### config.mk
export PLATFORM = ihp-sg13g2
export DESIGN_NAME = slash_detector
export DESIGN_NICKNAME = d
export VERILOG_FILES = /design/src/rtl/game_pkg.sv /design/src/rtl/slash_trail_buf.sv /design/src/rtl/slash_detector.sv
export SDC_FILE = /design/constraint.sdc
export NUM_CORES = 1
export LEC_CHECK = 0
export ABC_AREA = 1
export BUFFER_PORTS_ARGS = -buffer_cell sg13g2_buf_2
export CORE_MARGIN = 20
export CORE_UTILIZATION = 56
export CTS_CLUSTER_SIZE = 4
export DETAILED_ROUTE_END_ITERATION = 8
export GPL_ROUTABILITY_DRIVEN = 0
export MAX_ROUTING_LAYER = Metal4
export PLACE_DENSITY = 0.76
export SYNTH_ARGS = -nofsm -noshare
export SYNTH_HDL_FRONTEND = slang
export SYNTH_SLANG_ARGS = --single-unit
### constraint.sdc
create_clock -name clk -period 6.9 [get_ports clk]
set_clock_uncertainty 0.1 [all_clocks]
set_input_delay 2.07 -clock clk [delete_from_list [all_inputs] [get_ports clk]]
set_output_delay 2.07 -clock clk [all_outputs]
set_load 0.03 [all_outputs]
### src/rtl/game_pkg.sv
// rtl/game_pkg.sv - shared game types, screen geometry and coordinate helpers
package game_pkg;

  localparam int COORD_W  = 10;
  localparam int SCREEN_W = 640;
  localparam int SCREEN_H = 480;

  typedef enum logic [1:0] {
    IDLE     = 2'd0,
    ARMED    = 2'd1,
    SLASHING = 2'd2,
    COOLDOWN = 2'd3
  } slash_state_t;

  typedef enum logic [1:0] {
    DIR_POS_X = 2'd0,
    DIR_NEG_X = 2'd1,
    DIR_POS_Y = 2'd2,
    DIR_NEG_Y = 2'd3
  } dir_t;

  function automatic logic [COORD_W-1:0] abs_diff(input logic [COORD_W-1:0] a,
                                                  input logic [COORD_W-1:0] b);
    return (a >= b) ? (a - b) : (b - a);
  endfunction

  // Keep out-of-range cursor values on screen so speed stays bounded.
  function automatic logic [COORD_W-1:0] clamp_x(input logic [COORD_W-1:0] v);
    return (v > COORD_W'(SCREEN_W - 1)) ? COORD_W'(SCREEN_W - 1) : v;
  endfunction

  function automatic logic [COORD_W-1:0] clamp_y(input logic [COORD_W-1:0] v);
    return (v > COORD_W'(SCREEN_H - 1)) ? COORD_W'(SCREEN_H - 1) : v;
  endfunction

endpackage

### src/rtl/slash_trail_buf.sv
// rtl/slash_trail_buf.sv - ring buffer of recent cursor points with registered read port
module slash_trail_buf #(
  parameter int TRAIL_DEPTH = 8,
  parameter int COORD_W     = 10
) (
  input  logic                           clk,
  input  logic                           rstn,
  input  logic                           wr_en,
  input  logic                           clr,
  input  logic [COORD_W-1:0]             wr_x,
  input  logic [COORD_W-1:0]             wr_y,
  input  logic [$clog2(TRAIL_DEPTH)-1:0] rd_idx,
  output logic [COORD_W-1:0]             rd_x,
  output logic [COORD_W-1:0]             rd_y,
  output logic                           rd_valid
);

  localparam int AW = $clog2(TRAIL_DEPTH);

  logic [COORD_W-1:0]     x_mem [TRAIL_DEPTH];
  logic [COORD_W-1:0]     y_mem [TRAIL_DEPTH];
  logic [TRAIL_DEPTH-1:0] valid_q;
  logic [AW-1:0]          wr_ptr;
  logic [AW-1:0]          rd_addr;

  // Index 0 is the most recently written point; wraps naturally at power-of-2 depth.
  assign rd_addr = wr_ptr - AW'(1) - rd_idx;

  // Point storage; contents only matter where valid_q is set, so no reset needed.
  always_ff @(posedge clk) begin
    if (wr_en && !clr) begin
      x_mem[wr_ptr] <= wr_x;
      y_mem[wr_ptr] <= wr_y;
    end
  end

  // Write pointer and per-entry valid flags; clear wins over a coincident write.
  always_ff @(posedge clk or negedge rstn) begin
    if (!rstn) begin
      valid_q <= '0;
      wr_ptr  <= '0;
    end else if (clr) begin
      valid_q <= '0;
      wr_ptr  <= '0;
    end else if (wr_en) begin
      valid_q[wr_ptr] <= 1'b1;
      wr_ptr          <= wr_ptr + AW'(1);
    end
  end

  // Registered read port: one cycle from rd_idx to data.
  always_ff @(posedge clk or negedge rstn) begin
    if (!rstn) begin
      rd_x     <= '0;
      rd_y     <= '0;
      rd_valid <= 1'b0;
    end else begin
      rd_x     <= x_mem[rd_addr];
      rd_y     <= y_mem[rd_addr];
      rd_valid <= valid_q[rd_addr];
    end
  end

endmodule

### src/rtl/slash_detector.sv
// rtl/slash_detector.sv - qualifies mouse motion into a slash level; SLASH_DIRECTION_EN adds slash_dir
module slash_detector
  import game_pkg::*;
#(
  parameter int SPEED_TH      = 8,
  parameter int HOLD_SAMPLES  = 2,
  parameter int DECAY_SAMPLES = 3,
  parameter int TRAIL_DEPTH   = 8
) (
  input  logic                           clk,
  input  logic                           rstn,
  input  logic                           moveclk,
  input  logic [COORD_W-1:0]             mousex,
  input  logic [COORD_W-1:0]             mousey,
  input  logic                           mousebtn,
  output logic                           slash,
  output logic [10:0]                    speed,
  input  logic [$clog2(TRAIL_DEPTH)-1:0] trail_idx,
  output logic [COORD_W-1:0]             trail_x,
  output logic [COORD_W-1:0]             trail_y,
  output logic                           trail_valid
`ifdef SLASH_DIRECTION_EN
  ,
  output logic [1:0]                     slash_dir
`endif
);

  localparam logic [10:0] SPEED_TH_C = 11'(SPEED_TH);
  localparam logic [3:0]  HOLD_C     = 4'(HOLD_SAMPLES);
  localparam logic [3:0]  DECAY_C    = 4'(DECAY_SAMPLES);

  slash_state_t       state;
  logic               mv_q;
  logic               tick;
  logic [COORD_W-1:0] cx, cy;
  logic [COORD_W-1:0] prev_x, prev_y;
  logic               prev_valid;
  logic [COORD_W-1:0] dx_abs, dy_abs;
  logic [11:0]        speed_sum;
  logic [10:0]        speed_sat;
  logic               active_tick;
  logic               is_fast;
  logic               enter_slash;
  logic               fast_in_slash;
  logic [3:0]         fast_cnt;
  logic [3:0]         slow_cnt;

  assign cx        = clamp_x(mousex);
  assign cy        = clamp_y(mousey);
  assign dx_abs    = abs_diff(cx, prev_x);
  assign dy_abs    = abs_diff(cy, prev_y);
  assign speed_sum = {2'b00, dx_abs} + {2'b00, dy_abs};

  // Saturating Manhattan speed; the first sample after a press has no reference point.
  always_comb begin
    speed_sat = '0;
    if (prev_valid) begin
      speed_sat = (speed_sum > 12'd2047) ? 11'h7FF : speed_sum[10:0];
    end
  end

  // A tick in IDLE is swallowed by the press transition.
  assign active_tick   = tick && mousebtn && (state != IDLE);
  assign is_fast       = (speed_sat >= SPEED_TH_C);
  assign enter_slash   = active_tick && (state == ARMED) && is_fast && (fast_cnt + 4'd1 == HOLD_C);
  assign fast_in_slash = active_tick && (state == SLASHING) && is_fast;

  // Registered rising-edge detector on the motion tick level.
  always_ff @(posedge clk or negedge rstn) begin
    if (!rstn) begin
      mv_q <= 1'b0;
      tick <= 1'b0;
    end else begin
      mv_q <= moveclk;
      tick <= moveclk & ~mv_q;
    end
  end

  // Slash qualification FSM; release overrides everything, including a tick.
  always_ff @(posedge clk or negedge rstn) begin
    if (!rstn) begin
      state      <= IDLE;
      slash      <= 1'b0;
      speed      <= '0;
      fast_cnt   <= '0;
      slow_cnt   <= '0;
      prev_x     <= '0;
      prev_y     <= '0;
      prev_valid <= 1'b0;
    end else if (!mousebtn) begin
      state      <= IDLE;
      slash      <= 1'b0;
      fast_cnt   <= '0;
      slow_cnt   <= '0;
      prev_valid <= 1'b0;
    end else begin
      case (state)
        IDLE: begin
          state      <= ARMED;
          fast_cnt   <= '0;
          prev_valid <= 1'b0;
        end
        ARMED: begin
          if (tick) begin
            if (enter_slash) begin
              state    <= SLASHING;
              slash    <= 1'b1;
              slow_cnt <= '0;
            end else if (is_fast) begin
              fast_cnt <= fast_cnt + 4'd1;
            end else begin
              fast_cnt <= '0;
            end
          end
        end
        SLASHING: begin
          if (tick) begin
            if (is_fast) begin
              slow_cnt <= '0;
            end else if (slow_cnt + 4'd1 == DECAY_C) begin
              state <= COOLDOWN;
              slash <= 1'b0;
            end else begin
              slow_cnt <= slow_cnt + 4'd1;
            end
          end
        end
        COOLDOWN: begin
          slash <= 1'b0;
        end
        default: begin
          state <= IDLE;
          slash <= 1'b0;
        end
      endcase
      if (active_tick) begin
        prev_x     <= cx;
        prev_y     <= cy;
        prev_valid <= 1'b1;
        speed      <= speed_sat;
      end
    end
  end

`ifdef SLASH_DIRECTION_EN
  dir_t dir_now;

  // Dominant axis sign of the current motion; ties go to x.
  always_comb begin
    dir_now = DIR_POS_X;
    if (dx_abs >= dy_abs) begin
      dir_now = (cx >= prev_x) ? DIR_POS_X : DIR_NEG_X;
    end else begin
      dir_now = (cy >= prev_y) ? DIR_POS_Y : DIR_NEG_Y;
    end
  end

  // Direction is captured on SLASHING entry and tracked on every fast tick there.
  always_ff @(posedge clk or negedge rstn) begin
    if (!rstn) begin
      slash_dir <= 2'd0;
    end else if (enter_slash || fast_in_slash) begin
      slash_dir <= dir_now;
    end
  end
`endif

  slash_trail_buf #(
    .TRAIL_DEPTH(TRAIL_DEPTH),
    .COORD_W    (COORD_W)
  ) u_trail (
    .clk     (clk),
    .rstn    (rstn),
    .wr_en   (active_tick),
    .clr     (~mousebtn),
    .wr_x    (cx),
    .wr_y    (cy),
    .rd_idx  (trail_idx),
    .rd_x    (trail_x),
    .rd_y    (trail_y),
    .rd_valid(trail_valid)
  );

endmodule

==> run summary, run 1 <==
TIMING
-----------------------------------------------------------------------------------
WHS ..................................................................     0.127 ns
Worst slew slack as a fraction of its limit ..........................        0.660
Max-slew violation count .............................................            0
Number of max-fanout violations in the final report ..................            1
Maximum operating frequency ..........................................      183 MHz
Final setup TNS ......................................................         0 ns
Final number of hold-violating endpoints .............................            0
RSZ-0062 raised after global routing .................................           no
Period utilisation layout ............................................        0.791
Post-route minimum period ............................................      5.45 ns
Transition time of the tightest slew-check pin .......................     0.851 ns
Endpoints failing setup ..............................................            0

CLOCKING
-----------------------------------------------------------------------------------
Number of setup buffers added after CTS ..............................            0
TritonCTS clock tree .................................................         done
Number of gates resized after cts ....................................            0
Maximum count of clock buffers along a single path ...................            3
CTS Root Buffer Type .................................................        buf_8
Clock net sink count .................................................          227
Hold Buf Count CTS ...................................................            0
CTS H-Tree Depth .....................................................            4
Clock transition at path regs ........................................      0.02 ns
Insertion delay to the later sink of the worst-skew pair .............      0.39 ns
Number of buffers added by the clock tree synthesis step .............           74

WORST SETUP PATH
-----------------------------------------------------------------------------------
Required time of the worst setup path ................................      7.07 ns
Critical Path Sink Type ..............................................    flip-flop
Classification of the worst setup path ............................... primary input to flip-flop
Slowest cell on the critical path ....................................      nand3_1
Critical-path maximum fanout .........................................            8
CP Data Arrival Time .................................................      5.62 ns
Largest stage delay on the critical path .............................      0.25 ns
Startpoint class of the critical path ................................ primary input
Cell seen most often among critical-path stages ......................      nand2_2

GRT
-----------------------------------------------------------------------------------
Number of global-route vias before repair ............................        10600
Global-route wire length before repair ...............................     68900 µm
Grt total ovfl .......................................................            0
Pin count of the biggest net entering global routing .................           17
Number of antenna violations at the first check in global routing ....            0
Overall global routing resource usage ................................        0.140

ROUTING
-----------------------------------------------------------------------------------
Drt first pass iters .................................................            5
Via count ............................................................        10700
Metal4 wirelength from detailed routing ..............................      2140 µm
Post-detailed-routing wire length ....................................     43300 µm
Metal3 routed wirelength .............................................     18700 µm
Via density per instance .............................................         5.85
Post-route ant nets ..................................................            0
Metal2 Routed Length .................................................     22500 µm
Routed len/inst ......................................................      23.6 µm
Number of remaining DRC errors .......................................            0
Initial drt markers ..................................................          541

FLOORPLANNING
-----------------------------------------------------------------------------------
Starting utilization of the core area ................................        0.575
Vert. Die Dim ........................................................       238 µm
Total Die Area .......................................................    56500 µm²
Die width ............................................................       238 µm
Top-level I/O count ..................................................           60
TAP cells ............................................................            0
CORE AREA ............................................................    38000 µm²
Row count ............................................................           51

WORST HOLD PATH
-----------------------------------------------------------------------------------
Worst hold path type ................................................. flip-flop to flip-flop

PLACEMENT
-----------------------------------------------------------------------------------
Total placed cells including tap cells ...............................         1753
Number of I/O port buffers ...........................................           58
Dpl hpwl .............................................................     31800 µm

CELLS AND AREA
-----------------------------------------------------------------------------------
Diodes inserted ......................................................            0
Filler instances .....................................................         1717
Count of placed standard cells in the final layout, fillers left out .         1835
Synthesis-to-layout area growth ......................................        24.5%
Core Util, Final .....................................................        0.716
Most common cell after layout, fill and taps aside ...................     dfrbpq_1
Post-layout nets .....................................................         1856
Ratio of cells with drive above 1 in the final layout ................        0.111
Commonest cells after routing, fill and taps aside ................... dfrbpq_1, nand2_1, a21oi_1

POWER
-----------------------------------------------------------------------------------
Max IR drop VDD ......................................................      7.36 mV
Power Dens Cells .....................................................   213 nW/µm²
Static power due to leakage ..........................................       884 nW

SYNTHESIS
-----------------------------------------------------------------------------------
Synth Flop Type ......................................................     dfrbpq_1
Total number of yosys warnings .......................................            1
Post-Syn Instances ...................................................         1519
Synthesized area per cell ............................................     14.4 µm²
Sequential share of the synthesized area .............................        0.509
Synthesized cell area ................................................    21900 µm²
Seq cells post-synth .................................................          227
Unique cell type count in the Yosys netlist ..........................           35

OUTCOME
-----------------------------------------------------------------------------------
Outcome .............................................................. finished, violations left
Failing checks ....................................................... max-fanout violations

RUN
-----------------------------------------------------------------------------------
Max-Cap Viols ........................................................            0

-- final timing paths --
| kind | depth (start not counted) | slack, ns | startpoint | to |
|---|---|---|---|---|
| min | 1 | 0.13 | mv_q | tick |
| min in group asynchronous | 1 | 1.80 | rstn | slow_cnt[2] |
| max | 40 | 1.45 | mousex[7] | fast_cnt[2] |
| max reg2reg | 35 | 3.49 | prev_x[0] | fast_cnt[2] |
| min reg2reg | 1 | 0.13 | mv_q | tick |
| max in group asynchronous | 5 | 3.87 | rstn | prev_x[2] |
-- cells by family (layout without fill, tap and decap cells) --
family / count (synthesis) / count (layout) / synth area share
AOI/OAI and AO/OA: 405 / 405 / 0.171
xor gates and xnor gates: 22 / 22 / 0.0146
buffers and inverters: 269 / 434 / 0.0809
DFF: 227 / 227 / 0.509
muxes: 9 / 9 / 0.00747
other: 2 / 153 / 0.000664
and+or+nand+nor: 585 / 585 / 0.216
-- layout make-up --
class,instances,area (µm²),area share
Multi-Input combinational cell,1021,8960,0.329
Sequential cell,227,11100,0.408
Clock inverter,1,5.44,0.000200
Timing Repair Buffer,169,1330,0.0489
Clock buffer,81,3650,0.134
Inverter,183,1050,0.0384
Tie cell,153,1110,0.0408
-- metrics by stage --
stage               instance area, µm²  worst slack, ns  power, W
floorplan                        23000             2.08   0.00320
finish                           27200             1.45   0.00579
detailed placement               23600             1.18   0.00351
global placement                 23600             1.27   0.00347
CTS                              27200             1.56   0.00579
global route                     27200             1.09   0.00602
-- layer usage --
metal | GRT usage | part of all wire | up-vias
Metal5 | - | 0 | -
Metal4 | 0.00458 | 0.049 | 0
Metal3 | 0.157 | 0.43 | 359
Metal2 | 0.253 | 0.52 | 4812
Metal1 | - | - | 5556
-- sequential cells by signal (all words and copies together) (netlist names), 2 cells and up --
register and flops:
fast_cnt 4, prev_x 10, prev_y 9, slow_cnt 4, speed 11, state 2, u_trail.rd_x 10, u_trail.rd_y 9
u_trail.valid_q 8, u_trail.wr_ptr 3, u_trail.x_mem 80, u_trail.y_mem 72
-- where the power goes --
part	internal [W]	switching (W)
Clock	0.00169	0.000570
Combinational	0.000498	0.000854
Sequential	0.00211	0.0000751
-- Yosys cell counts (5+ instances only) --
| library cell | count | area share |
|---|---|---|
| inv_4 | 5 | 0.0025 |
| nor2b_1 | 16 | 0.0066 |
| nand2_1 | 210 | 0.070 |
| buf_8 | 5 | 0.0054 |
| dfrbpq_1 | 227 | 0.51 |
| mux2_1 | 9 | 0.0075 |
| and2_1 | 22 | 0.0091 |
| nor2_2 | 14 | 0.0070 |
| o21ai_1 | 176 | 0.073 |
| buf_1 | 77 | 0.026 |
| inv_1 | 172 | 0.043 |
| inv_2 | 5 | 0.0017 |
| nand2b_1 | 38 | 0.016 |
| nand3_1 | 52 | 0.022 |
| a21oi_1 | 199 | 0.083 |
| a22oi_1 | 22 | 0.011 |
| nor3_1 | 10 | 0.0041 |
| a21o_1 | 5 | 0.0029 |
| xnor2_1 | 17 | 0.011 |
| xor2_1 | 5 | 0.0033 |
| nand2_2 | 34 | 0.017 |
| nor2_1 | 176 | 0.058 |
-- worst max-delay path: cells and delay by family --
kind                   cells  cell delay [ns]
buffers and inverters      4             0.49
XOR/XNOR                   1             0.13
AND/OR/NAND/NOR           34             2.88
AO/OA/AOI/OAI              1             0.06
No activity file was read; power rests on OpenSTA's default activity.
==> run 2: changes to the inputs <==
CORE_UTILIZATION = 55   (was 56)
PLACE_DENSITY = 0.78   (was 0.76)
clock period = 4.7 ns   (was 6.9 ns; I/O delays follow)
==> run 2 against run 1 <==
Effect of this change:
- power up 47%
- clock power up 47%
- combinational power up 47%
- critical path depth down 4
- register-to-register slack worse by 2.1 ns
- largest cell class unchanged
- non-clock buffer count up 38
- sequential share of layout area down 0.43 points
- cell count up 2.1%
- final area up 1.1%
- worst hold slack better by 0.011 ns
- via count up 2.8%
- sequential cell count unchanged
- the flow still finishes with violations (max-fanout violations)
==> run summary, run 2 (synthesis results as in run 1) <==
OUTCOME
--------------------------------------------------------------------------------
Outcome ........................................................... finished, violations left
Failing checks .................................................... max-fanout violations

FLOORPLANNING
--------------------------------------------------------------------------------
Row count .........................................................           52
TAP cells .........................................................            0
CORE AREA .........................................................    39200 µm²
Top-level I/O count ...............................................           60
Total Die Area ....................................................    57300 µm²
Die width .........................................................       239 µm
Starting utilization of the core area .............................        0.559
Vert. Die Dim .....................................................       239 µm

CLOCKING
--------------------------------------------------------------------------------
CTS Root Buffer Type ..............................................        buf_8
Maximum count of clock buffers along a single path ................            3
Number of buffers added by the clock tree synthesis step ..........           74
CTS H-Tree Depth ..................................................            4
Clock net sink count ..............................................          227
TritonCTS clock tree ..............................................         done
Insertion delay to the later sink of the worst-skew pair ..........      0.39 ns
Hold Buf Count CTS ................................................            0
Clock transition at path regs .....................................      0.02 ns

ROUTING
--------------------------------------------------------------------------------
Via density per instance ..........................................         5.89
Post-detailed-routing wire length .................................     45000 µm
Post-route ant nets ...............................................            0
Drt first pass iters ..............................................            5
Initial drt markers ...............................................          660
Via count .........................................................        11000
Routed len/inst ...................................................      24.0 µm
Number of remaining DRC errors ....................................            0

POWER
--------------------------------------------------------------------------------
Power Dens Cells ..................................................   309 nW/µm²
Static power due to leakage .......................................       930 nW
Max IR drop VDD ...................................................      7.21 mV

WORST SETUP PATH
--------------------------------------------------------------------------------
CP Data Arrival Time ..............................................      4.61 ns
Required time of the worst setup path .............................      4.85 ns
Startpoint class of the critical path ............................. primary input
Cell seen most often among critical-path stages ...................      nand2_2
Classification of the worst setup path ............................ primary input to flip-flop
Critical-path maximum fanout ......................................            8
Largest stage delay on the critical path ..........................      0.18 ns
Slowest cell on the critical path .................................      nand3_1
Critical Path Sink Type ...........................................    flip-flop

GRT
--------------------------------------------------------------------------------
Global-route wire length before repair ............................     71500 µm
Grt total ovfl ....................................................            0
Overall global routing resource usage .............................        0.143
Number of antenna violations at the first check in global routing .            0
Number of global-route vias before repair .........................        10900
Pin count of the biggest net entering global routing ..............           17

CELLS AND AREA
--------------------------------------------------------------------------------
Number of flip-flops under the largest register name ..............           80
Post-layout nets ..................................................         1894
Ratio of cells with drive above 1 in the final layout .............        0.111
Diodes inserted ...................................................            0
Final design instance area without fill ...........................    27500 µm²
Largest Register .................................................. u_trail.x_mem
Registers with the most flip-flops ................................ u_trail.x_mem (80), u_trail.y_mem (72), speed (11)
Synthesis-to-layout area growth ...................................        25.8%
Commonest cells after routing, fill and taps aside ................ dfrbpq_1, nand2_1, a21oi_1
Storage cell area .................................................    11100 µm²
Filler instances ..................................................         1844
Most common cell after layout, fill and taps aside ................     dfrbpq_1
Multi-input gate area .............................................     8980 µm²

TIMING
--------------------------------------------------------------------------------
Number of max-fanout violations in the final report ...............            1
Final number of hold-violating endpoints ..........................            0
Period utilisation layout .........................................        0.949
Transition time of the tightest slew-check pin ....................     0.845 ns
Max-slew violation count ..........................................            0
Post-route minimum period .........................................      4.46 ns
Worst slew slack as a fraction of its limit .......................        0.663
Maximum operating frequency .......................................      224 MHz
Final setup TNS ...................................................         0 ns
Endpoints failing setup ...........................................            0

RUN
--------------------------------------------------------------------------------
Max-Cap Viols .....................................................            0

PLACEMENT
--------------------------------------------------------------------------------
Number of I/O port buffers ........................................           58
Area of placed instances ..........................................    23700 µm²
Dpl hpwl ..........................................................     32500 µm

WORST HOLD PATH
--------------------------------------------------------------------------------
Worst hold path type .............................................. flip-flop to flip-flop

## run 2: cell types whose count changed in the layout (fill, tap and decap cells not counted), sizes merged
cell  delta
buf     +38
## run 2: per-layer routing
layer	wire (µm)	part of all wire	vias to the layer above	global-route usage
Metal5	0	0	-	-
Metal4	1970	0.044	0	0.00317
Metal3	19200	0.43	357	0.158
Metal2	23900	0.53	5041	0.265
Metal1	-	-	5632	-
## run 2: timing repair
action | in CTS | in global routing
setup buffers | 0 | 15
gates resized for setup | 0 | 4
endpoints found under the setup margin | 0 | 8
## run 2: final timing paths
check,to,slack (ns),start,cells after the start
setup / recovery,fast_cnt[1],0.24,mousex[7],36
hold / removal,tick,0.14,mv_q,1
setup reg to reg,fast_cnt[1],1.43,prev_x[0],31
hold reg to reg,tick,0.14,mv_q,1
max in group asynchronous,prev_x[6],2.55,rstn,4
min in group asynchronous,speed[6],1.16,rstn,1
## run 2: critical path, delay by kind of cell
| family | cells | cell delay, ns |
|---|---|---|
| buf+inv | 5 | 0.50 |
| simple gates | 27 | 2.19 |
| compound gates | 2 | 0.19 |
| xor+xnor | 2 | 0.32 |
## run 2: cell type report
type,instances,share of cell area
flip-flops and latches,227,0.404
multi-input cells,1021,0.326
clock buffers,81,0.133
repair buffers,207,0.0585
tie cells,153,0.0403
inverters,183,0.0380
clock inverters,1,0.000198
## run 2: per-stage QoR
step / hold WS [ns] / worst slack (ns) / utilization / power (W) / instances
after CTS: 0.129 / 0.187 / 0.700 / 0.00849 / 1858
after global routing: 0.139 / -0.0236 / 0.703 / 0.00887 / 1873
after global placement: 0.119 / -0.0288 / 0.606 / 0.00510 / 1776
after floorplan: 0.114 / 0.539 / - / 0.00470 / 1670
final: 0.138 / 0.241 / 0.703 / 0.00852 / 1873
after detailed placement: 0.133 / -0.182 / 0.606 / 0.00514 / 1776
## run 2: report_power, final
group          switching, W  internal, W
combinational       0.00125     0.000743
sequential         0.000110      0.00309
clock              0.000844      0.00248
total               0.00220      0.00631
==> run 3: changes to the inputs <==
CORE_UTILIZATION = 56   (was 55)
PLACE_DENSITY = 0.76   (was 0.78)
clock period = 5.2 ns   (was 4.7 ns; I/O delays follow)
==> run 3 against run 2 <==
Effect of this change:
- non-clock buffer count decreased by 31
- die area decreased by 1.5%
- utilization increased by 1.5 points
- largest power group unchanged
- highest routed layer unchanged
- the run still ends with max-fanout violations unresolved
- via count decreased by 3.7%
- count of clock-buffer cells in the layout unchanged
- sequential cell count unchanged
- sequential power decreased by 9.7%
- power decreased by 9.8%
==> run summary, run 3 (synthesis results as in run 1) <==
ROUTING
-----------------------------------------------------------------------------------
Number of remaining DRC errors .......................................            0
Drt first pass iters .................................................            5
Post-route ant nets ..................................................            0
Via count ............................................................        10600
Initial drt markers ..................................................          569
Routed len/inst ......................................................      23.3 µm
Via density per instance .............................................         5.77
Post-detailed-routing wire length ....................................     42800 µm

CELLS AND AREA
-----------------------------------------------------------------------------------
Storage cell area ....................................................    11100 µm²
Multi-input gate area ................................................     8960 µm²
Ratio of cells with drive above 1 in the final layout ................        0.111
Commonest cells after routing, fill and taps aside ................... dfrbpq_1, nand2_1, a21oi_1
Synthesis-to-layout area growth ......................................        24.8%
Most common cell after layout, fill and taps aside ...................     dfrbpq_1
Count of placed standard cells in the final layout, fillers left out .         1842
Diodes inserted ......................................................            0
Number of flip-flops under the largest register name .................           80
Largest Register ..................................................... u_trail.x_mem
Registers with the most flip-flops ................................... u_trail.x_mem (80), u_trail.y_mem (72), speed (11)
Post-layout nets .....................................................         1863
Filler instances .....................................................         1699
Final design instance area without fill ..............................    27300 µm²

FLOORPLANNING
-----------------------------------------------------------------------------------
Top-level I/O count ..................................................           60
CORE AREA ............................................................    38000 µm²
Vert. Die Dim ........................................................       238 µm
TAP cells ............................................................            0
Die width ............................................................       238 µm
Total Die Area .......................................................    56500 µm²
Row count ............................................................           51
Starting utilization of the core area ................................        0.575

GRT
-----------------------------------------------------------------------------------
Grt total ovfl .......................................................            0
Pin count of the biggest net entering global routing .................           17
Global-route wire length before repair ...............................     68600 µm
Number of antenna violations at the first check in global routing ....            0
Overall global routing resource usage ................................        0.139
Number of global-route vias before repair ............................        10700

TIMING
-----------------------------------------------------------------------------------
Transition time of the tightest slew-check pin .......................     0.812 ns
Final number of hold-violating endpoints .............................            0
Post-route minimum period ............................................      4.76 ns
Endpoints failing setup ..............................................            0
Final setup TNS ......................................................         0 ns
Number of max-fanout violations in the final report ..................            1
Maximum operating frequency ..........................................      210 MHz
Max-slew violation count .............................................            0
Period utilisation layout ............................................        0.915
RSZ-0062 raised after global routing .................................           no
Worst slew slack as a fraction of its limit ..........................        0.676

OUTCOME
-----------------------------------------------------------------------------------
Outcome .............................................................. finished, violations left
Failing checks ....................................................... max-fanout violations

PLACEMENT
-----------------------------------------------------------------------------------
Number of I/O port buffers ...........................................           58
Area of placed instances .............................................    23600 µm²
Total placed cells including tap cells ...............................         1760
Dpl hpwl .............................................................     31800 µm

WORST SETUP PATH
-----------------------------------------------------------------------------------
Slowest cell on the critical path ....................................      nand3_1
Classification of the worst setup path ............................... primary input to flip-flop
Largest stage delay on the critical path .............................      0.24 ns
Startpoint class of the critical path ................................ primary input
Cell seen most often among critical-path stages ......................      nand2_2
CP Data Arrival Time .................................................      4.92 ns
Critical-path maximum fanout .........................................            8
Critical Path Sink Type ..............................................    flip-flop
Required time of the worst setup path ................................      5.36 ns

CLOCKING
-----------------------------------------------------------------------------------
Number of gates resized after cts ....................................            0
Clock net sink count .................................................          227
TritonCTS clock tree .................................................         done
Number of setup buffers added after CTS ..............................            0
Insertion delay to the later sink of the worst-skew pair .............      0.39 ns
Maximum count of clock buffers along a single path ...................            3
Clock transition at path regs ........................................      0.02 ns
CTS H-Tree Depth .....................................................            4
CTS Root Buffer Type .................................................        buf_8
Hold Buf Count CTS ...................................................            0
Number of buffers added by the clock tree synthesis step .............           74

RUN
-----------------------------------------------------------------------------------
Max-Cap Viols ........................................................            0

WORST HOLD PATH
-----------------------------------------------------------------------------------
Worst hold path type ................................................. flip-flop to flip-flop

POWER
-----------------------------------------------------------------------------------
Fraction of power consumed by combinational cells ....................        0.234
Max IR drop VDD ......................................................      7.02 mV
Static power due to leakage ..........................................       885 nW
Share of total power in the clock network ............................        0.390
Tot Pwr ..............................................................    0.00768 W
Power Dens Cells .....................................................   282 nW/µm²
Fraction of power spent switching nets ...............................        0.258
Power dissipated by switching net loads ..............................    0.00198 W
Flop pwr share .......................................................        0.376
Internal power contribution ..........................................    0.00570 W

==> run 3: changes by cell type in the layout (fill, tap and decap cells not counted), sizes merged <==
cell	previous run	this run
buf	288	257
==> run 3: final cells by class <==
cell class / instances / area share
Clock buffer: 81 / 0.134
Clock inverter: 1 / 0.000200
Inverter: 183 / 0.0383
Multi-Input combinational cell: 1021 / 0.329
Sequential cell: 227 / 0.408
Tie cell: 153 / 0.0407
Timing Repair Buffer: 176 / 0.0507
==> run 3: power groups by stage <==
stage	logic, W	registers (W)	clock network [W]
5_1_grt	0.00200	0.00291	0.00308
6_report	0.00180	0.00289	0.00299
4_1_cts	0.00179	0.00289	0.00301
3_3_place_gp	0.00171	0.00290	0
3_5_place_dp	0.00176	0.00290	0
2_1_floorplan	0.00128	0.00296	0
==> run 3: routing by layer <==
layer   global-route usage  wire (µm)
Metal3               0.158      18600
Metal5                   -          0
Metal2               0.252      22800
Metal4             0.00145       1430
==> run 3: critical path: cells and delay by family <==
kind | cells | cell delay [ns]
and+or+nand+nor | 31 | 2.49
AOI/OAI and AO/OA | 1 | 0.17
xor gates and xnor gates | 2 | 0.33
buffers and inverters | 4 | 0.37
==> run 3: through the flow <==
step / util / hold slack (ns) / setup WS (ns)
2_1_floorplan: - / 0.114 / 0.889
3_3_place_gp: 0.621 / 0.117 / 0.327
3_5_place_dp: 0.621 / 0.119 / 0.179
4_1_cts: 0.717 / 0.124 / 0.523
5_1_grt: 0.717 / 0.149 / 0.133
6_report: 0.717 / 0.124 / 0.444
==> run 3: path summary, 6_finish.rpt <==
path                            slack [ns]  cells past startpoint               to      start
worst min register to register        0.12                      1             tick       mv_q
min in group asynchronous             1.36                      1             mv_q       rstn
worst min-delay path                  0.12                      1             tick       mv_q
worst max-delay path                  0.44                     38      fast_cnt[2]  mousex[7]
max in group asynchronous             2.97                      4  u_trail.rd_y[1]       rstn
worst max register to register        1.88                     33      fast_cnt[2]  prev_x[0]
